**src/rtl/if_fetch_if.sv**
```systemverilog
`default_nettype none
// ============================================================================
//  Module   : if_fetch_if
//  Purpose  : Instruction-memory read bus between the fetch stage (master)
//             and the instruction memory (slave).
//  Revision : 1.0 - initial release
// ============================================================================
interface if_fetch_if;
  logic        imem_req;
  logic [31:0] imem_addr;
  logic        imem_ack;
  logic [31:0] imem_rdata;

  modport master (
    output imem_req,
    output imem_addr,
    input  imem_ack,
    input  imem_rdata
  );

  modport slave (
    input  imem_req,
    input  imem_addr,
    output imem_ack,
    output imem_rdata
  );
endinterface
`default_nettype wire

```
**src/rtl/if_fetch.sv**
```systemverilog
`default_nettype none
// ============================================================================
//  Module   : if_fetch
//  Purpose  : Instruction fetch stage. Requests one word from instruction
//             memory, buffers it and presents it to ID until it is consumed
//             or a redirect arrives. Two-state FSM: S_REQ / S_HOLD.
//  Revision : 1.0 - initial release
// ============================================================================
module if_fetch #(
  parameter logic [31:0] RESET_PC = 32'h0000_0000
) (
  input  wire               clk,
  input  wire               clr_n,
  input  wire               en,
  input  wire               stall,
  input  wire               condition_met,
  input  wire        [31:0] target_pc,
  if_fetch_if.master        imem,
  output logic       [31:0] IF_pc_add4,
  output logic       [31:0] IF_inst,
  output logic              IF_valid,
  output logic              fetch_busy
);

  localparam logic [31:0] c_ALIGN_MASK = 32'hFFFF_FFFC;

  typedef enum logic [0:0] {
    S_REQ  = 1'b0,
    S_HOLD = 1'b1
  } state_t;

  state_t      state_q, state_d;
  logic [31:0] pc_q, pc_d;
  logic [31:0] buf_q, buf_d;
  logic [31:0] w_pc_add4;

  // Plain 32-bit add: the carry out is dropped, so the PC wraps at 2^32.
  assign w_pc_add4 = pc_q + 32'd4;

  // State, PC and instruction buffer; reset abandons everything at once.
  always_ff @(posedge clk or negedge clr_n) begin
    if (!clr_n) begin
      state_q <= S_REQ;
      pc_q    <= RESET_PC;
      buf_q   <= 32'd0;
    end else begin
      state_q <= state_d;
      pc_q    <= pc_d;
      buf_q   <= buf_d;
    end
  end

  // Next state: en=0 freezes, redirect beats ack/consumption, stall only
  // matters while an instruction is being offered.
  always_comb begin
    state_d = state_q;
    pc_d    = pc_q;
    buf_d   = buf_q;
    if (en) begin
      if (condition_met) begin
        // Redirect drops the buffered word and any same-cycle ack.
        pc_d    = target_pc & c_ALIGN_MASK;
        buf_d   = 32'd0;
        state_d = S_REQ;
      end else if (state_q == S_REQ) begin
        if (imem.imem_ack) begin
          buf_d   = imem.imem_rdata;
          state_d = S_HOLD;
        end
      end else if (!stall) begin
        pc_d    = w_pc_add4;
        state_d = S_REQ;
      end
    end
  end

  // Request is gated by reset so the bus is quiet while clr_n is low.
  assign imem.imem_req  = (state_q == S_REQ) && en && clr_n;
  assign imem.imem_addr = pc_q;

  assign IF_valid   = (state_q == S_HOLD);
  assign fetch_busy = ~IF_valid;
  assign IF_inst    = IF_valid ? buf_q     : 32'd0;
  assign IF_pc_add4 = IF_valid ? w_pc_add4 : 32'd0;

endmodule
`default_nettype wire
```
**src/flat_wrapper.sv**
```systemverilog
// flat-port wrapper written by rule: the top's interface ports become plain ports
module if_fetch_flat 
#(
  parameter logic [31:0] RESET_PC = 32'h0000_0000
)
  (clk, clr_n, en, stall, condition_met, target_pc, IF_pc_add4, IF_inst, IF_valid, fetch_busy, imem_imem_req, imem_imem_addr, imem_imem_ack, imem_imem_rdata);
  if_fetch_if imem_i ();
  input  wire clk;
  input  wire clr_n;
  input  wire en;
  input  wire stall;
  input  wire condition_met;
  input  wire        [31:0] target_pc;
  output logic       [31:0] IF_pc_add4;
  output logic       [31:0] IF_inst;
  output logic IF_valid;
  output logic fetch_busy;
  output wire logic [$bits(imem_i.imem_req)-1:0] imem_imem_req;
  output wire logic [$bits(imem_i.imem_addr)-1:0] imem_imem_addr;
  input wire logic [$bits(imem_i.imem_ack)-1:0] imem_imem_ack;
  input wire logic [$bits(imem_i.imem_rdata)-1:0] imem_imem_rdata;
  assign imem_imem_req = imem_i.imem_req;
  assign imem_imem_addr = imem_i.imem_addr;
  assign imem_i.imem_ack = imem_imem_ack;
  assign imem_i.imem_rdata = imem_imem_rdata;
  if_fetch #(.RESET_PC(RESET_PC)) u_core (.clk(clk), .clr_n(clr_n), .en(en), .stall(stall), .condition_met(condition_met), .target_pc(target_pc), .imem(imem_i), .IF_pc_add4(IF_pc_add4), .IF_inst(IF_inst), .IF_valid(IF_valid), .fetch_busy(fetch_busy));
endmodule
```
**config.mk**
```make
export PLATFORM = ihp-sg13g2
export DESIGN_NAME = if_fetch_flat
export DESIGN_NICKNAME = d
export VERILOG_FILES = /design/src/rtl/if_fetch_if.sv /design/src/rtl/if_fetch.sv /design/src/flat_wrapper.sv
export SDC_FILE = /design/constraint.sdc
export NUM_CORES = 1
export LEC_CHECK = 0
export ABC_AREA = 1
export BUFFER_PORTS_ARGS = -buffer_cell sg13g2_buf_4
export CAP_MARGIN = 15
export CORE_UTILIZATION = 55
export CTS_BUF_LIST = sg13g2_buf_4
export CTS_CLUSTER_SIZE = 7
export DETAILED_ROUTE_END_ITERATION = 8
export PLACE_DENSITY = 0.89
export SYNTH_ARGS = -nofsm -noshare
export SYNTH_HDL_FRONTEND = slang
export SYNTH_SLANG_ARGS = --single-unit
```
**constraint.sdc**
```tcl
create_clock -name clk -period 6.8 [get_ports clk]
set_input_delay 0 -clock clk [delete_from_list [all_inputs] [get_ports clk]]
set_output_delay 0 -clock clk [all_outputs]
set_load 0.005 [all_outputs]
```
**ihp-sg13g2_excerpts/config.mk**
```make
# Some lines of ihp-sg13g2/config.mk
# A value set with ?= is a default, which the design's own settings replace.
export DONT_USE_CELLS += \
sg13g2_lgcp_1 \
sg13g2_sighold \
sg13g2_slgcp_1 \
sg13g2_dfrbp_2
export MIN_ROUTING_LAYER    ?= Metal2
export MAX_ROUTING_LAYER    ?= Metal5
```
**ihp-sg13g2_excerpts/tech.lef**
```lef
# Some lines of ihp-sg13g2/lef/sg13g2_tech.lef
LAYER Metal2
  TYPE ROUTING ;
  DIRECTION VERTICAL ;
  PITCH 0.48 ;
  WIDTH 0.20 ;
END Metal2
LAYER Metal3
  TYPE ROUTING ;
  DIRECTION HORIZONTAL ;
  PITCH 0.42 ;
  WIDTH 0.20 ;
END Metal3
LAYER Metal4
  TYPE ROUTING ;
  DIRECTION VERTICAL ;
  PITCH 0.48 ;
  WIDTH 0.20 ;
END Metal4
LAYER Metal5
  TYPE ROUTING ;
  DIRECTION HORIZONTAL ;
  PITCH 0.42 ;
  WIDTH 0.20 ;
END Metal5
# Some lines of ihp-sg13g2/lef/sg13g2_stdcell.lef
SITE CoreSite
  CLASS CORE ;
  SIZE 0.48 BY 3.78 ;
END CoreSite
```
**ihp-sg13g2_excerpts/setRC.tcl**
```tcl
# Some lines of ihp-sg13g2/setRC.tcl
# Resistance in kohm and capacitance in pF, per um of wire. Final timing uses extracted values instead.
set_layer_rc -layer Metal2 -resistance 2.53519E-03 -capacitance 1.69121E-04
set_layer_rc -layer Metal3 -resistance 1.54329E-03 -capacitance 1.82832E-04
set_layer_rc -layer Metal4 -resistance 6.31424E-04 -capacitance 1.66454E-04
set_layer_rc -layer Metal5 -resistance 6.84051E-04 -capacitance 8.57431E-05
set_wire_rc -signal -resistance 2.07259E-03 -capacitance 1.73072E-04
set_wire_rc -clock -resistance 2.48603E-03 -capacitance 1.44812E-04
```
**ihp-sg13g2_excerpts/cells.lib**
```liberty
/* Excerpt of the cell library that the flow read, with its values unchanged. It holds, for a
   selection of cell families, the type with the most instances after synthesis of run 1. Some cells
   of the worst setup path after synthesis of run 1 are included. Some of that path's arcs have
   their delay table, in full. Everything else is left out. */
/* ihp-sg13g2/lib/sg13g2_stdcell_typ_1p20V_25C.lib */
library (sg13g2_stdcell_typ_1p20V_25C) {
  delay_model : table_lookup;
  capacitive_load_unit (1,pf);
  leakage_power_unit : "1pW";
  time_unit : "1ns";
  voltage_unit : "1V";
  nom_temperature : 25;
  nom_voltage : 1.2;
  operating_conditions (sg13g2_stdcell_typ_1p20V_25C) {
    process : 1;
    temperature : 25;
    voltage : 1.2;
  }
  lu_table_template (TIMING_DELAY_7x7ds1) {
    variable_1 : input_net_transition;
    variable_2 : total_output_net_capacitance;
  }
  cell (sg13g2_buf_4) {
    area : 14.5152;
    pin (X) {
      direction : "output";
      function : "A";
      timing () {
        related_pin : "A";
        timing_sense : positive_unate;
        timing_type : combinational;
        cell_fall (TIMING_DELAY_7x7ds1) {
          index_1 ("0.0186, 0.0966, 0.174, 0.3294, 0.6408, 1.263, 2.5074");
          index_2 ("0.001, 0.0936, 0.156, 0.2592, 0.432, 0.72, 1.2");
          values ( \
            "0.0624446, 0.126646, 0.162059, 0.219971, 0.3164, 0.47678, 0.744084", \
            "0.0998451, 0.165055, 0.200625, 0.258456, 0.354944, 0.515315, 0.782426", \
            "0.124525, 0.191821, 0.227359, 0.285247, 0.381483, 0.541902, 0.809068", \
            "0.159644, 0.231784, 0.267445, 0.325087, 0.421314, 0.581694, 0.848629", \
            "0.206049, 0.287523, 0.324136, 0.381138, 0.476863, 0.636349, 0.903047", \
            "0.260422, 0.356317, 0.393672, 0.451581, 0.546171, 0.704788, 0.970741", \
            "0.316414, 0.433542, 0.476436, 0.536923, 0.632485, 0.792146, 1.05667" \
          );
        }
      }
    }
    pin (A) {
      direction : "input";
      capacitance : 0.00370215;
    }
  }
  cell (sg13g2_inv_1) {
    area : 5.4432;
    cell_leakage_power : 63.0032;
    pin (Y) {
      direction : "output";
      function : "!(A)";
    }
    pin (A) {
      direction : "input";
      capacitance : 0.00286745;
    }
  }
  cell (sg13g2_nand2_1) {
    area : 7.2576;
    cell_leakage_power : 81.2456;
    pin (Y) {
      direction : "output";
      function : "!(A*B)";
    }
    pin (A) {
      direction : "input";
      capacitance : 0.00288593;
    }
    pin (B) {
      direction : "input";
      capacitance : 0.00297812;
    }
  }
  cell (sg13g2_nand3_1) {
    area : 9.072;
    pin (Y) {
      direction : "output";
      function : "!(A*B*C)";
      timing () {
        related_pin : "A";
        timing_sense : negative_unate;
        timing_type : combinational;
        cell_fall (TIMING_DELAY_7x7ds1) {
          index_1 ("0.0186, 0.0966, 0.174, 0.3294, 0.6408, 1.263, 2.5074");
          index_2 ("0.001, 0.0234, 0.039, 0.0648, 0.108, 0.18, 0.3");
          values ( \
            "0.0439296, 0.180243, 0.273306, 0.426913, 0.684112, 1.11264, 1.82685", \
            "0.0694206, 0.217081, 0.310674, 0.464647, 0.722055, 1.15111, 1.86538", \
            "0.0856332, 0.252329, 0.347774, 0.502035, 0.759518, 1.18809, 1.90242", \
            "0.108146, 0.311207, 0.416124, 0.575859, 0.834069, 1.2623, 1.97746", \
            "0.140848, 0.401689, 0.527262, 0.708536, 0.98259, 1.41476, 2.12781", \
            "0.187646, 0.531913, 0.692326, 0.915855, 1.23504, 1.70455, 2.43509", \
            "0.254861, 0.712685, 0.926169, 1.21319, 1.61689, 2.17871, 2.99382" \
          );
        }
      }
    }
    pin (A) {
      direction : "input";
      capacitance : 0.00287977;
    }
    pin (B) {
      direction : "input";
      capacitance : 0.00300949;
    }
    pin (C) {
      direction : "input";
      capacitance : 0.00297917;
    }
  }
  cell (sg13g2_o21ai_1) {
    area : 9.072;
    cell_leakage_power : 126.64;
    pin (Y) {
      direction : "output";
      function : "!((A1+A2)*B1)";
    }
    pin (A1) {
      direction : "input";
      capacitance : 0.00337155;
    }
    pin (A2) {
      direction : "input";
      capacitance : 0.0033406;
    }
    pin (B1) {
      direction : "input";
      capacitance : 0.00320963;
    }
  }
}
```
### Use of the excerpt's cells after synthesis of run 1

Cells by type
* inv_1: count 106, area 577.0 µm²
* nand2_1: count 86, area 624.2 µm²
* o21ai_1: count 74, area 671.3 µm²
* nand3_1: count 9, area 81.6 µm²
* buf_4: count 1, area 14.5 µm²
* types not in the excerpt (20): count 221, area 4644.7 µm²
* all cells: count 497, area 6613.3 µm²

### Worst setup path after synthesis of run 1, arc by arc

No wires, ideal clock.

* path kind: flip-flop to flip-flop
* clock arrival at the launching flip-flop: 0.0000 ns

Arc by arc
* dfrbpq_1: pins CLK to Q, transitions rise to rise, slew at the input 0.0000 ns, output load 0.0137 pF, arc delay 0.1843 ns, arrival at the output 0.1843 ns
* buf_8: pins A to X, transitions rise to rise, slew at the input 0.0659 ns, output load 0.0209 pF, arc delay 0.0867 ns, arrival at the output 0.2710 ns
* nand3_1: pins A to Y, transitions rise to fall, slew at the input 0.0261 ns, output load 0.0165 pF, arc delay 0.1416 ns, arrival at the output 0.4126 ns
* nor3_2: pins C to Y, transitions fall to rise, slew at the input 0.1600 ns, output load 0.0132 pF, arc delay 0.1417 ns, arrival at the output 0.5543 ns
* nand4_1: pins A to Y, transitions rise to fall, slew at the input 0.1359 ns, output load 0.0036 pF, arc delay 0.1146 ns, arrival at the output 0.6689 ns
* buf_4: pins A to X, transitions fall to fall, slew at the input 0.0944 ns, output load 0.0190 pF, arc delay 0.1115 ns, arrival at the output 0.7804 ns
* nor3_2: pins C to Y, transitions fall to rise, slew at the input 0.0319 ns, output load 0.0170 pF, arc delay 0.1228 ns, arrival at the output 0.9032 ns
* nand4_1: pins A to Y, transitions rise to fall, slew at the input 0.1418 ns, output load 0.0133 pF, arc delay 0.2009 ns, arrival at the output 1.1042 ns
* nor3_2: pins C to Y, transitions fall to rise, slew at the input 0.1905 ns, output load 0.0170 pF, arc delay 0.1674 ns, arrival at the output 1.2716 ns
* nand4_1: pins A to Y, transitions rise to fall, slew at the input 0.1613 ns, output load 0.0133 pF, arc delay 0.2076 ns, arrival at the output 1.4791 ns
* nor3_2: pins C to Y, transitions fall to rise, slew at the input 0.1932 ns, output load 0.0199 pF, arc delay 0.1832 ns, arrival at the output 1.6624 ns
* nand4_1: pins A to Y, transitions rise to fall, slew at the input 0.1785 ns, output load 0.0133 pF, arc delay 0.2132 ns, arrival at the output 1.8756 ns
* nor3_2: pins C to Y, transitions fall to rise, slew at the input 0.1957 ns, output load 0.0087 pF, arc delay 0.1261 ns, arrival at the output 2.0017 ns
* buf_8: pins A to X, transitions rise to rise, slew at the input 0.1153 ns, output load 0.0344 pF, arc delay 0.1130 ns, arrival at the output 2.1147 ns
* nand3_1: pins A to Y, transitions rise to fall, slew at the input 0.0347 ns, output load 0.0055 pF, arc delay 0.0770 ns, arrival at the output 2.1917 ns
* nand2_2: pins A to Y, transitions fall to rise, slew at the input 0.0765 ns, output load 0.0059 pF, arc delay 0.0432 ns, arrival at the output 2.2349 ns
* nand3_1: pins A to Y, transitions rise to fall, slew at the input 0.0336 ns, output load 0.0028 pF, arc delay 0.0602 ns, arrival at the output 2.2952 ns
* nand2_1: pins A to Y, transitions fall to rise, slew at the input 0.0526 ns, output load 0.0057 pF, arc delay 0.0472 ns, arrival at the output 2.3424 ns
* nand2_2: pins A to Y, transitions rise to fall, slew at the input 0.0436 ns, output load 0.0014 pF, arc delay 0.0355 ns, arrival at the output 2.3779 ns

* arrival time: 2.3779 ns
* required time: 6.6814 ns
* slack: 4.3035 ns

==> results of run 1 <==
-- path summary, 6_finish.rpt --
| path | cells past startpoint | endpoint | start | slack (ns) |
|---|---|---|---|---|
| min in group asynchronous | 2 | u_core.buf_q[19]$_DFFE_PN0P_ | clr_n | 0.29 |
| worst max register to register | 15 | u_core.imem.imem_addr[28]$_DFFE_PN0P_ | u_core.imem.imem_addr[2]$_DFFE_PN0P_ | 3.40 |
| worst min-delay path | 5 | u_core.imem.imem_addr[12]$_DFFE_PN0P_ | target_pc[12] | 0.01 |
| max in group asynchronous | 6 | u_core.imem.imem_addr[31]$_DFFE_PN0P_ | clr_n | 5.59 |
| worst min register to register | 2 | u_core.buf_q[7]$_DFFE_PN0P_ | u_core.buf_q[7]$_DFFE_PN0P_ | 0.31 |
| worst max-delay path | 14 | IF_pc_add4[30] | u_core.imem.imem_addr[2]$_DFFE_PN0P_ | 3.21 |
-- worst reg2reg max path: cells and delay by family (launching register included) --
family / cells / stage delay [ns]
DFF: 1 / 0.27
buffers and inverters: 1 / 0.20
AOI/OAI and AO/OA: 2 / 0.22
and+or+nand+nor: 12 / 2.58
-- stage by stage --
stage	utilization, %	instances
2_1_floorplan	-	500
3_3_place_gp	78.40	675
3_5_place_dp	78.40	675
4_1_cts	89.22	754
5_1_grt	89.36	755
6_report	89.36	755
-- power groups by stage --
stage | clock (mW) | combinational (mW) | sequential (mW)
after floorplan | 0 | 0.103 | 0.596
after detailed placement | 0 | 0.240 | 0.605
final | 0.178 | 0.272 | 0.602
after global placement | 0 | 0.231 | 0.602
after global routing | 0.196 | 0.293 | 0.606
after CTS | 0.177 | 0.266 | 0.600
-- cell usage after synthesis, drive strengths merged --
cell    number  area share [%]
nor2b        3            0.47
a21o         3            0.58
xnor2       17             3.7
nand3b       1            0.19
inv        107             8.8
nand2b       8             1.1
and2        15             2.1
nor3        13             2.3
nand4        5            0.82
o21ai       74              10
buf         31             4.0
nor2        17             1.9
a22oi        5            0.82
nand3        9             1.2
tielo        1            0.11
nand2       89             9.9
mux2         1            0.30
a21oi       35             4.8
dfrbpq      63              47
-- layer usage --
layer	global-route usage [%]	up-vias	routed length (µm)
Metal5	0	-	3
Metal2	34.67	2056	10190
Metal3	18.75	227	8549
Metal4	0.9601	2	1470
Metal1	-	2096	-
-- placed cells by master (no fill, tap or decap), drive strengths merged --
master	count
and2	15
nand3	9
dfrbpq	63
inv	108
nor3	13
a21o	3
dlygate4sd3	62
buf	223
a22oi	5
nor2b	3
nand4	5
tielo	4
o21ai	74
nor2	17
a21oi	35
xnor2	17
nand3b	1
mux2	1
nand2b	8
nand2	89
-- state kept, by name (all words and copies together), names as in the netlist --
register	count
u_core.buf_q	32
u_core.IF_valid	1
u_core.imem.imem_addr	30
-- layout make-up --
cell class              instances  area share, %
clock inverters                 1        0.05282
clock buffers                  17          2.394
inverters                     107          5.669
tie cells                       4         0.2817
repair buffers                268          35.74
multi-input cells             295          25.92
flip-flops and latches         63          29.95
-- kinds of logic after synthesis --
| logic type | after synthesis |
|---|---|
| AOI/OAI and AO/OA | 117 |
| xor gates and xnor gates | 17 |
| buffers and inverters | 138 |
| DFF | 63 |
| muxes | 1 |
| other | 1 |
| and+or+nand+nor | 160 |
==> results.tsv, run 1 <==
stage	metric	value	unit
status	outcome	finished with violations	
status	violated checks	max-fanout violations	
yosys	number of instances in the synthesized netlist	497	
clocking	Inserted Clock Buffers	17	
sta	final critical path time including I/O delays and setup	3.595	ns
worst_setup_path	largest fanout of any net on the critical path	7	
sta	final number of setup-violating endpoints	0	
cells_and_area	fillcell total	336	
sta	Slew Limit Fails	0	
clocking	CTS clock-pin slew for the worst setup and hold paths	0.04	ns
floorplan	Top-Level Pins	169	
power_and_ir_drop	static leakage	191.8	nW
floorplan	Chip Width	144.7	µm
detailed_routing	final wirelength	20210	µm
yosys	total number of yosys warnings	1	
clocking	root buffer cell	sg13g2_buf_4	
worst_setup_path	cell occurring most often along the worst timing path	sg13g2_nor3_2	
cells_and_area	combined area of the multi-input logic cells	2671	µm²
sta	max-fanout violation count	1	
power_and_ir_drop	Clock Power Share	16.9	%
worst_setup_path	slowest stage cell, crit path	sg13g2_nand4_1	
clocking	later-pin clock latency in the skew report	0.28	ns
place	placement-stage cell area	9041	µm²
worst_setup_path	arrival time of the worst setup path	3.59	ns
yosys	synthesized-area fraction occupied by and/or/nand/nor cells	20.00	%
worst_hold_path	Hold WC Path Type	in2reg	
sta	WHS	0.009703	ns
cells_and_area	area added between synthesis and finish	55.83	%
worst_setup_path	critical path data required time	6.80	ns
floorplan	initial core utilization	57.35	%
clocking	CTS H-tree lvls	4	
clocking	number of buffers inserted by hold repair at cts	61	
yosys	portion of the post-synthesis area used by sequential elements	46.67	%
clocking	clock tree from TritonCTS	done	
clocking	sink count of the clock tree	63	
cells_and_area	NumNets Final	826	
detailed_routing	routed len/inst	26.77	µm
global_routing	vias in the first global route	4289	
worst_setup_path	delay contributed by the slowest stage of the critical path	0.33	ns
worst_setup_path	CP endpoint kind	output pin	
sta	Slew HR	87.72	%
power_and_ir_drop	Combinational Power Share	25.9	%
yosys	dominant combinational cell family by area after synthesis	simple AND/OR/NAND/NOR gates	
detailed_routing	DRC errors left	0	
floorplan	vertical extent of the die	144.7	µm
power_and_ir_drop	Int Pwr	807.6	µW
power_and_ir_drop	largest voltage drop on the vdd net	1458	µV
sta	Final TNS setup	0	ns
yosys	Post-Synthesis Cell Area	6613	µm²
worst_setup_path	largest delay contributor family on the critical path	simple AND/OR/NAND/NOR gates	
place	final weighted congestion in routability-driven placement	0.5841	
floorplan	total number of tap cells	0	
global_routing	pin count of the biggest net entering global routing	17	
cells_and_area	total non-filler cell area in the finished layout	10310	µm²
sta	transition at the pin with the smallest max-transition slack	0.3078	ns
global_routing	overall global routing resource usage	13.06	%
place	worst setup slack before clock tree synthesis	3.500	ns
detailed_routing	DR pass1 iterations	5	
sta	maximum clock rate	0.2782	GHz
sta	clock skew	0.005123	ns
floorplan	overall die area	20930	µm²
detailed_routing	Vias/cell	5.803	
detailed_routing	via count of the routed design	4381	
yosys	xor/xnor share of the synthesized area	3.731	%
clocking	post-cts repair resize count	0	
place	count of input and output buffers	162	
power_and_ir_drop	power dissipated by switching net loads	243.6	µW
power_and_ir_drop	relative contribution of sequential cells to total power	57.2	%
floorplan	row count	28	
cells_and_area	area occupied by registers	3086	µm²
flow_run	reported max-cap violation count	0	
clocking	Max Buffers Root-to-Sink	2	
sta	share of the cycle needed by the critical path after routing	52.86	%
place	detailed placement HPWL	13880	µm
sta	Fin. Hold Viols	0	
floorplan	core area	11530	µm²
worst_setup_path	CP Cell Sequence	nand3_1 > nor3_2 > nand4_1 > nor3_2 > nand4_1 > nor3_2 > nand4_1 > nor3_2 > nand4_1 > nor3_2 > buf_1 > nand3_1 > a21oi_1 > buf_4	
yosys	number of storage elements in the synthesis netlist	63	
cells_and_area	Antenna diodes	0	
yosys	portion of netlist area occupied by mux cells	0.3018	%
yosys	Synth cell types	25	
global_routing	global-route wire length before repair	30930	µm
sta	setup repair after global routing missed its margin	false	
global_routing	initial antenna violation count	0	
power_and_ir_drop	power density cells	102.0	nW/µm²
global_routing	Remaining Overflow, GRT	0	
worst_setup_path	Worst Setup Start Kind	flip-flop	
yosys	mean area per synthesized cell	13.31	µm²
power_and_ir_drop	post-layout power	1.051	mW
detailed_routing	count of routing violations after the opening detailed-route iteration	370	
power_and_ir_drop	Switching Share	23.17	%
yosys	compound-cell area share of the yosys netlist	16.35	%
detailed_routing	DRT antenna net count	0	
worst_setup_path	buffer and inverter count on the worst path	2	
worst_setup_path	path type of the worst setup path	reg2out	
clocking	Post-CTS Setup Bufs	0	
cells_and_area	share of cells above drive strength 1	25.17	%
sta	Setup WS post-layout	3.205	ns
Note: power is estimated with default switching activity, not from simulation.
==> run 2, diff against run 1 <==
ABC_AREA = 0   (was 1)
CORE_UTILIZATION = 47   (was 55)
PLACE_DENSITY = 0.79   (was 0.89)
clock period = 3.13 ns   (was 6.8 ns; I/O delays follow)
==> results.tsv, run 2 <==
stage	metric	value	unit	change
status	outcome	finished with violations		unchanged
status	violated checks	max-fanout violations		unchanged
global_routing	pin count of the biggest net entering global routing	17		unchanged
sta	Setup WS post-layout	0.9558	ns	was 3.205 ns
clocking	sink count of the clock tree	63		unchanged
worst_setup_path	Worst Setup Start Kind	flip-flop		unchanged
detailed_routing	count of routing violations after the opening detailed-route iteration	275		was 370
yosys	mean area per synthesized cell	15.01	µm²	was 13.31 µm²
worst_setup_path	reg2reg path depth	7		was 15
floorplan	Top-Level Pins	169		unchanged
detailed_routing	routed len/inst	27.76	µm	was 26.77 µm
sta	Fin. Hold Viols	0		unchanged
sta	transition at the pin with the smallest max-transition slack	0.4087	ns	was 0.3078 ns
global_routing	global-route wire length before repair	31870	µm	was 30,930 µm
sta	Slew HR	83.70	%	was 87.72%
yosys	area share of the largest cell type after synthesis	42.32	%	was 46.67%
clocking	clock tree from TritonCTS	done		unchanged
cells_and_area	fillcell total	631		was 336
sta	share of the cycle needed by the critical path after routing	69.46	%	
power_and_ir_drop	largest voltage drop on the vdd net	6382	µV	was 1458 µV
detailed_routing	DR pass1 iterations	4		was 5
detailed_routing	DRC errors left	0		unchanged
global_routing	Remaining Overflow, GRT	0		unchanged
worst_setup_path	termination of the worst setup path	IF_pc_add4[31]		was IF_pc_add4[30]
yosys	dominant register cell in the synthesized netlist	sg13g2_dfrbpq_1		unchanged
clocking	Max Buffers Root-to-Sink	2		unchanged
cells_and_area	most frequent standard cell in the layout excluding fill and tap cells	sg13g2_buf_4		unchanged
yosys	Post-Synthesis Cell Area	7294	µm²	was 6613 µm²
cells_and_area	Antenna diodes	0		unchanged
cells_and_area	share of cells above drive strength 1	25.55	%	was 25.17%
sta	final number of setup-violating endpoints	0		unchanged
cells_and_area	number of flip-flops under the largest register name	32		unchanged
yosys	portion of the post-synthesis area used by sequential elements	42.32	%	was 46.67%
clocking	CTS clock-pin slew for the worst setup and hold paths	0.04	ns	about the same
floorplan	vertical extent of the die	159.6	µm	was 144.7 µm
global_routing	initial antenna violation count	0		unchanged
sta	max-fanout violation count	1		unchanged
floorplan	initial core utilization	48.69	%	was 57.35%
worst_setup_path	largest fanout of any net on the critical path	8		was 7
floorplan	Chip Width	159.6	µm	was 144.7 µm
floorplan	row count	32		was 28
power_and_ir_drop	power density cells	205.2	nW/µm²	was 102.0 nW/µm²
detailed_routing	via count of the routed design	4357		was 4,381
detailed_routing	final wirelength	20320	µm	was 20,210 µm
worst_setup_path	reg-to-reg critical path endpoint	u_core.imem.imem_addr[29]$_DFFE_PN0P_		was u_core.imem.imem_addr[28]$_DFFE_PN0P_
floorplan	total number of tap cells	0		unchanged
worst_setup_path	launch point of the critical path	u_core.imem.imem_addr[4]$_DFFE_PN0P_		was u_core.imem.imem_addr[2]$_DFFE_PN0P_
worst_setup_path	CP endpoint kind	output pin		unchanged
place	detailed placement HPWL	14840	µm	was 13,880 µm
cells_and_area	area added between synthesis and finish	46.74	%	was 55.83%
worst_setup_path	launching point of the worst reg2reg path	u_core.imem.imem_addr[4]$_DFFE_PN0P_		was u_core.imem.imem_addr[2]$_DFFE_PN0P_
cells_and_area	commonest cells after routing, fill and taps aside	sg13g2_buf_4 (179), sg13g2_dlygate4sd3_1 (65), sg13g2_nor2_1 (63), sg13g2_dfrbpq_1 (63), sg13g2_inv_1 (51)		was sg13g2_buf_4 (179), sg13g2_inv_1 (107), sg13g2_nand2_1 (86), sg13g2_o21ai_1 (74), sg13g2_dfrbpq_1 (63)
power_and_ir_drop	static leakage	373.0	nW	was 191.8 nW
sta	Final TNS setup	0	ns	unchanged
worst_setup_path	arrival time of the worst setup path	2.17	ns	was 3.59 ns
worst_setup_path	path type of the worst setup path	reg2out		unchanged
worst_setup_path	slack of the worst reg-to-reg path	1.15	ns	was 3.40 ns
place	final weighted congestion in routability-driven placement	0.5729		was 0.5841
clocking	Inserted Clock Buffers	17		unchanged
sta	Slew Limit Fails	0		unchanged
global_routing	overall global routing resource usage	10.88	%	was 13.06%
clocking	CTS H-tree lvls	4		unchanged
global_routing	vias in the first global route	4446		was 4,289
place	worst setup slack before clock tree synthesis	1.173	ns	was 3.500 ns
worst_setup_path	critical path data required time	3.13	ns	was 6.80 ns
worst_hold_path	Hold WC Path Type	in2reg		unchanged
yosys	cell type with the largest total area after synthesis	sg13g2_dfrbpq_1		unchanged
floorplan	core area	14980	µm²	was 11,530 µm²
floorplan	overall die area	25460	µm²	was 20,930 µm²
yosys	Synth cell types	35		was 25
yosys	most common library cells after synthesis	sg13g2_dfrbpq_1 (63), sg13g2_nor2_1 (63), sg13g2_inv_1 (50)		was sg13g2_inv_1 (106), sg13g2_nand2_1 (86), sg13g2_o21ai_1 (74)
yosys	ranking of synthesized cells by area	sg13g2_dfrbpq_1 (42%), sg13g2_nor2_1 (6.3%), sg13g2_a22oi_1 (5.8%), sg13g2_xnor2_1 (4.8%), sg13g2_and2_1 (4.6%)		was sg13g2_dfrbpq_1 (47%), sg13g2_o21ai_1 (10%), sg13g2_nand2_1 (9.4%), sg13g2_inv_1 (8.7%), sg13g2_a21oi_1 (4.8%)
yosys	number of instances in the synthesized netlist	486		was 497
yosys	total number of yosys warnings	1		unchanged
detailed_routing	DRT antenna net count	0		unchanged
detailed_routing	Vias/cell	5.952		was 5.803
clocking	later-pin clock latency in the skew report	0.28	ns	about the same
cells_and_area	utilization of the core after routing	71.45	%	was 89.36%
cells_and_area	NumNets Final	803		was 826
place	count of input and output buffers	162		unchanged
flow_run	reported max-cap violation count	0		unchanged
sta	setup repair after global routing missed its margin	false		unchanged
worst_hold_path	cell depth of the worst min-delay path	4		was 5
sta	final critical path time including I/O delays and setup	2.174	ns	
clocking	root buffer cell	sg13g2_buf_4		unchanged
clocking	Post-CTS Setup Bufs	0		unchanged
sta	maximum clock rate	0.4599	GHz	
yosys	number of storage elements in the synthesis netlist	63		unchanged
sta	clock skew	0.007965	ns	was 0.005123 ns
cells_and_area	register ranked first by flip-flop count	u_core.buf_q		unchanged
==> run 2: changes by cell type in the layout (fill, tap and decap cells not counted), moves of 12 or more <==
cell | previous run | this run
sg13g2_a221oi_1 | 0 | 12
sg13g2_nand2_1 | 86 | 9
sg13g2_a22oi_1 | 5 | 39
sg13g2_and2_1 | 15 | 37
sg13g2_a21oi_1 | 35 | 16
sg13g2_mux2_1 | 0 | 12
sg13g2_o21ai_1 | 74 | 22
sg13g2_inv_1 | 107 | 51
sg13g2_nor2_1 | 17 | 63
==> run 2: where the power goes <==
group / total, mW / internal, mW / switching, mW
clock network: 0.380 / 0.198 / 0.182
logic: 0.535 / 0.306 / 0.229
registers: 1.28 / 1.20 / 0.0772
==> run 2: how the worst min path moves through the flow <==
stage	from	end	slack [ns]
final	condition_met	u_core.imem.imem_addr[31]$_DFFE_PN0P_	0.02
after global routing	condition_met	u_core.imem.imem_addr[31]$_DFFE_PN0P_	0.03
after CTS	condition_met	u_core.imem.imem_addr[31]$_DFFE_PN0P_	0.009
after detailed placement	target_pc[18]	u_core.imem.imem_addr[18]$_DFFE_PN0P_	0.18
after global placement	imem_imem_rdata[7]	u_core.buf_q[7]$_DFFE_PN0P_	0.18
after floorplan	clr_n	imem_imem_req	0.06
==> run 2: cells by family (layout without fill, tap and decap cells) <==
group	after synthesis	after routing	share of synthesized area [%]
mux	12	12	2.986
simple gates	188	188	23.11
flops	63	63	42.32
buf+inv	103	346	12.61
other cells	1	4	0.09952
compound gates	90	90	13.09
xor+xnor	29	29	5.772
==> run 2: timing repair <==
| item | 4_1_cts | 5_1_grt |
|---|---|---|
| resized for setup | 0 | 0 |
| hold buffers | 65 | 0 |
| setup endpoints to repair | 0 | 0 |
| endpoints found under the hold margin | 67 | 0 |
==> run 2: final cells by class <==
class	instances	area, µm²	area share [%]
clock buffer	17	246.8	2.305
clock inverter	1	5.443	0.05086
inverter	52	286.7	2.678
multi-input combinational	319	3280	30.65
sequential	63	3086	28.84
tie	4	29.03	0.2712
timing repair buffer	276	3769	35.21
==> run 2: critical path, cell delays in order, from the launching register on <==
cell and delay (ns):
sg13g2_dfrbpq_1 0.28, sg13g2_nand4_1 0.14, sg13g2_buf_1 0.19, sg13g2_nor4_2 0.40, sg13g2_buf_1 0.26, sg13g2_nand4_1 0.27
sg13g2_xnor2_1 0.16, sg13g2_nor2_1 0.08, sg13g2_buf_4 0.11
==> run 2: through the flow <==
stage | power [mW] | hold WS, ns | instances | instance area (µm²)
CTS | 2.199 | 0.009285 | 732 | 10700
global route | 2.298 | 0.03400 | 732 | 10700
global placement | 1.748 | 0.1758 | 649 | 9390
detailed placement | 1.765 | 0.1759 | 649 | 9390
finish | 2.196 | 0.02031 | 732 | 10700
floorplan | 1.542 | 0.05830 | 489 | 7316
==> run 2: routing by layer <==
metal / share of wire [%] / track usage, % / routed length [µm]
Metal5: 0.21 / 0 / 42
Metal4: 3.8 / 0.3717 / 764
Metal3: 43 / 16.10 / 8802
Metal2: 53 / 28.60 / 10710
==> run 3, diff against run 2 <==
ABC_AREA = 1   (was 0)
CORE_UTILIZATION = 51   (was 47)
PLACE_DENSITY = 0.84   (was 0.79)
clock period = 2.2 ns   (was 3.13 ns; I/O delays follow)
==> results.tsv, run 3 (same netlist as run 1, synthesis figures left out) <==
stage	metric	value	unit	change
status	outcome	finished with violations		unchanged
status	violated checks	max-fanout violations, negative setup slack		was max-fanout violations
cells_and_area	number of flip-flops under the largest register name	32		unchanged
cells_and_area	NumNets Final	851		was 803
floorplan	overall die area	22160	µm²	was 25,460 µm²
worst_setup_path	launching point of the worst reg2reg path	u_core.imem.imem_addr[4]$_DFFE_PN0P_		unchanged
sta	clock skew	0.006211	ns	was 0.007965 ns
floorplan	total number of tap cells	0		unchanged
sta	Setup WS post-layout	-0.2124	ns	was 0.9558 ns
global_routing	overall global routing resource usage	12.02	%	was 10.88%
clocking	Inserted Clock Buffers	17		unchanged
global_routing	Remaining Overflow, GRT	0		unchanged
detailed_routing	Detail Route Metal4 WL	828	µm	was 764 µm
worst_hold_path	Hold Crit Start	target_pc[30]		was condition_met
sta	Final TNS setup	-1.337	ns	was 0 ns
sta	Fin. Hold Viols	0		unchanged
floorplan	core area	12420	µm²	was 14,980 µm²
global_routing	global-route wire length before repair	30070	µm	was 31,870 µm
detailed_routing	routed wl Metal3	8363	µm	was 8802 µm
worst_setup_path	critical path data required time	2.20	ns	was 3.13 ns
place	placement-stage cell area	9126	µm²	was 9390 µm²
worst_setup_path	path type of the worst setup path	reg2out		unchanged
detailed_routing	routed len/inst	24.55	µm	was 27.76 µm
worst_setup_path	CP endpoint kind	output pin		unchanged
sta	setup repair after global routing missed its margin	true		was false
detailed_routing	DRC errors left	0		unchanged
worst_setup_path	slack of the worst reg-to-reg path	-0.12	ns	was 1.15 ns
floorplan	initial core utilization	53.26	%	was 48.69%
clocking	CTS H-tree lvls	4		unchanged
worst_setup_path	buffer and inverter count on the worst path	3		unchanged
place	Placed Cells incl. Taps	684		was 649
floorplan	row count	29		was 32
clocking	later-pin clock latency in the skew report	0.28	ns	about the same
detailed_routing	DRT antenna net count	0		unchanged
worst_setup_path	Worst Setup Start Kind	flip-flop		unchanged
sta	Slew HR	87.40	%	was 83.70%
place	count of input and output buffers	162		unchanged
power_and_ir_drop	power density cells	310.2	nW/µm²	was 205.2 nW/µm²
cells_and_area	fillcell total	389		was 631
clocking	CTS clock-pin slew for the worst setup and hold paths	0.04	ns	about the same
clocking	Max Buffers Root-to-Sink	2		unchanged
worst_hold_path	cell depth of the worst min-delay path	4		unchanged
cells_and_area	most frequent standard cell in the layout excluding fill and tap cells	sg13g2_buf_4		unchanged
worst_hold_path	Hold WC Path Type	in2reg		unchanged
detailed_routing	Vias/cell	5.427		was 5.952
power_and_ir_drop	static leakage	229.5	nW	was 373.0 nW
worst_setup_path	CP Cell Sequence	nand3_1 > nor3_2 > nand4_1 > buf_2 > nor3_2 > nand4_1 > nor3_2 > nand4_1 > nor3_2 > nand4_1 > nor3_2 > buf_1 > nand4_1 > a21oi_2 > buf_4		was nand4_1 > buf_1 > nor4_2 > buf_1 > nand4_1 > xnor2_1 > nor2_1 > buf_4
worst_setup_path	arrival time of the worst setup path	2.41	ns	was 2.17 ns
flow_run	reported max-cap violation count	0		unchanged
worst_setup_path	delay contributed by the slowest stage of the critical path	0.19	ns	was 0.40 ns
detailed_routing	via count of the routed design	4309		was 4,357
sta	Slew Limit Fails	0		unchanged
detailed_routing	Metal2 layer wirelength in the final routing	10300	µm	was 10,710 µm
cells_and_area	register ranked first by flip-flop count	u_core.buf_q		unchanged
detailed_routing	final wirelength	19500	µm	was 20,320 µm
worst_setup_path	reg2reg path depth	17		was 7
power_and_ir_drop	largest voltage drop on the vdd net	5484	µV	was 6382 µV
global_routing	initial antenna violation count	0		unchanged
sta	transition at the pin with the smallest max-transition slack	0.3160	ns	was 0.4087 ns
worst_setup_path	slowest stage cell, crit path	sg13g2_dfrbpq_2		was sg13g2_nor4_2
floorplan	Chip Width	148.9	µm	was 159.6 µm
global_routing	vias in the first global route	4363		was 4,446
place	final weighted congestion in routability-driven placement	0.5602		was 0.5729
cells_and_area	share of cells above drive strength 1	26.32	%	was 25.55%
clocking	clock tree from TritonCTS	done		unchanged
sta	max-fanout violation count	1		unchanged
cells_and_area	commonest cells after routing, fill and taps aside	sg13g2_buf_4 (177), sg13g2_inv_1 (119), sg13g2_nand2_1 (86), sg13g2_o21ai_1 (74), sg13g2_buf_1 (63)		was sg13g2_buf_4 (179), sg13g2_dlygate4sd3_1 (65), sg13g2_nor2_1 (63), sg13g2_dfrbpq_1 (63), sg13g2_inv_1 (51)
cells_and_area	area added between synthesis and finish	61.37	%	was 46.74%
worst_setup_path	largest fanout of any net on the critical path	4		was 8
cells_and_area	total non-filler cell area in the finished layout	10670	µm²	was 10,700 µm²
sta	final critical path time including I/O delays and setup	2.412	ns	
clocking	root buffer cell	sg13g2_buf_4		unchanged
worst_setup_path	largest delay contributor family on the critical path	simple AND/OR/NAND/NOR gates		unchanged
floorplan	vertical extent of the die	148.9	µm	was 159.6 µm
worst_setup_path	reg-to-reg critical path endpoint	u_core.imem.imem_addr[31]$_DFFE_PN0P_		was u_core.imem.imem_addr[29]$_DFFE_PN0P_
sta	share of the cycle needed by the critical path after routing	109.7	%	
floorplan	Top-Level Pins	169		unchanged
place	detailed placement HPWL	13910	µm	was 14,840 µm
sta	maximum clock rate	0.4145	GHz	
clocking	sink count of the clock tree	63		unchanged
cells_and_area	utilization of the core after routing	85.94	%	was 71.45%
worst_hold_path	Hold Path Sink	u_core.imem.imem_addr[30]$_DFFE_PN0P_		was u_core.imem.imem_addr[31]$_DFFE_PN0P_
detailed_routing	count of routing violations after the opening detailed-route iteration	348		was 275
cells_and_area	count of non-filler cells in the finished layout	794		was 732
global_routing	pin count of the biggest net entering global routing	17		unchanged
sta	final number of setup-violating endpoints	13		was 0
detailed_routing	DR pass1 iterations	5		was 4
cells_and_area	Antenna diodes	0		unchanged
run 3: cell types whose count changed in the layout (fill, tap and decap cells not counted), sizes merged, moves of 8 or more:
cell,delta
nor2,-46
inv,+69
o21ai,+52
nor4,-11
or2,-10
mux2,-11
a22oi,-34
a21oi,+19
and2,-22
nand4,-8
a221oi,-12
buf,+20
nand2,+78
run 3: area by class of cell:
type	count	area, µm²	share of cell area [%]
tie cells	4	29.03	0.2720
clock buffers	17	246.8	2.312
multi-input cells	295	2714	25.43
inverters	107	587.9	5.508
clock inverters	15	81.65	0.7650
flip-flops and latches	63	3090	28.95
repair buffers	293	3923	36.76
run 3: stage by stage:
| stage | setup slack (ns) | hold WS, ns | power [mW] |
|---|---|---|---|
| after floorplan | -0.2789 | 0.06292 | 2.160 |
| after global placement | 0.1048 | 0.1661 | 2.588 |
| after detailed placement | -0.02973 | 0.1677 | 2.614 |
| after CTS | -0.1258 | 0.003215 | 3.279 |
| after global routing | -0.4504 | 0.01191 | 3.457 |
| final | -0.2124 | 0.02010 | 3.311 |
run 3: worst max-delay path by stage:
stage | startpoint | endpoint | slack [ns] | depth (start not counted)
5_1_grt | u_core.imem.imem_addr[3]$_DFFE_PN0P_ | IF_pc_add4[31] | -0.45 | 15
6_report | u_core.imem.imem_addr[4]$_DFFE_PN0P_ | IF_pc_add4[31] | -0.21 | 15
3_5_place_dp | u_core.imem.imem_addr[2]$_DFFE_PN0P_ | u_core.imem.imem_addr[30]$_DFFE_PN0P_ | -0.03 | 16
4_1_cts | u_core.imem.imem_addr[4]$_DFFE_PN0P_ | IF_pc_add4[27] | -0.13 | 15
3_3_place_gp | u_core.imem.imem_addr[2]$_DFFE_PN0P_ | u_core.imem.imem_addr[29]$_DFFE_PN0P_ | 0.10 | 16
2_1_floorplan | u_core.imem.imem_addr[2]$_DFFE_PN0P_ | u_core.imem.imem_addr[31]$_DFFE_PN0P_ | -0.28 | 18
run 3: where the power goes:
group          switching, mW  total, mW  internal, mW
sequential            0.0974       1.85          1.76
clock                  0.291      0.592         0.301
combinational          0.388      0.866         0.478
total                  0.776       3.31          2.53
run 3: repair_timing:
action                                  in CTS  in global routing
setup buffers                               15                 14
gates cloned                                 0                  0
gates resized for setup                      8                 12
hold endpoints to repair                    63                  1
endpoints found under the setup margin      11                 21
hold buffers                                61                  1
pin swaps                                    1                  6
run 3: worst reg2reg max path: cells and delay by family (launching register included):
kind / cells / stage delay (ns)
buf+inv: 3 / 0.34
simple gates: 14 / 1.67
flops: 1 / 0.19
run 3: layer usage:
layer,part of all wire (%),global-route usage (%)
Metal5,0,0
Metal4,4.2,0.3961
Metal2,53,31.83
Metal3,43,17.57
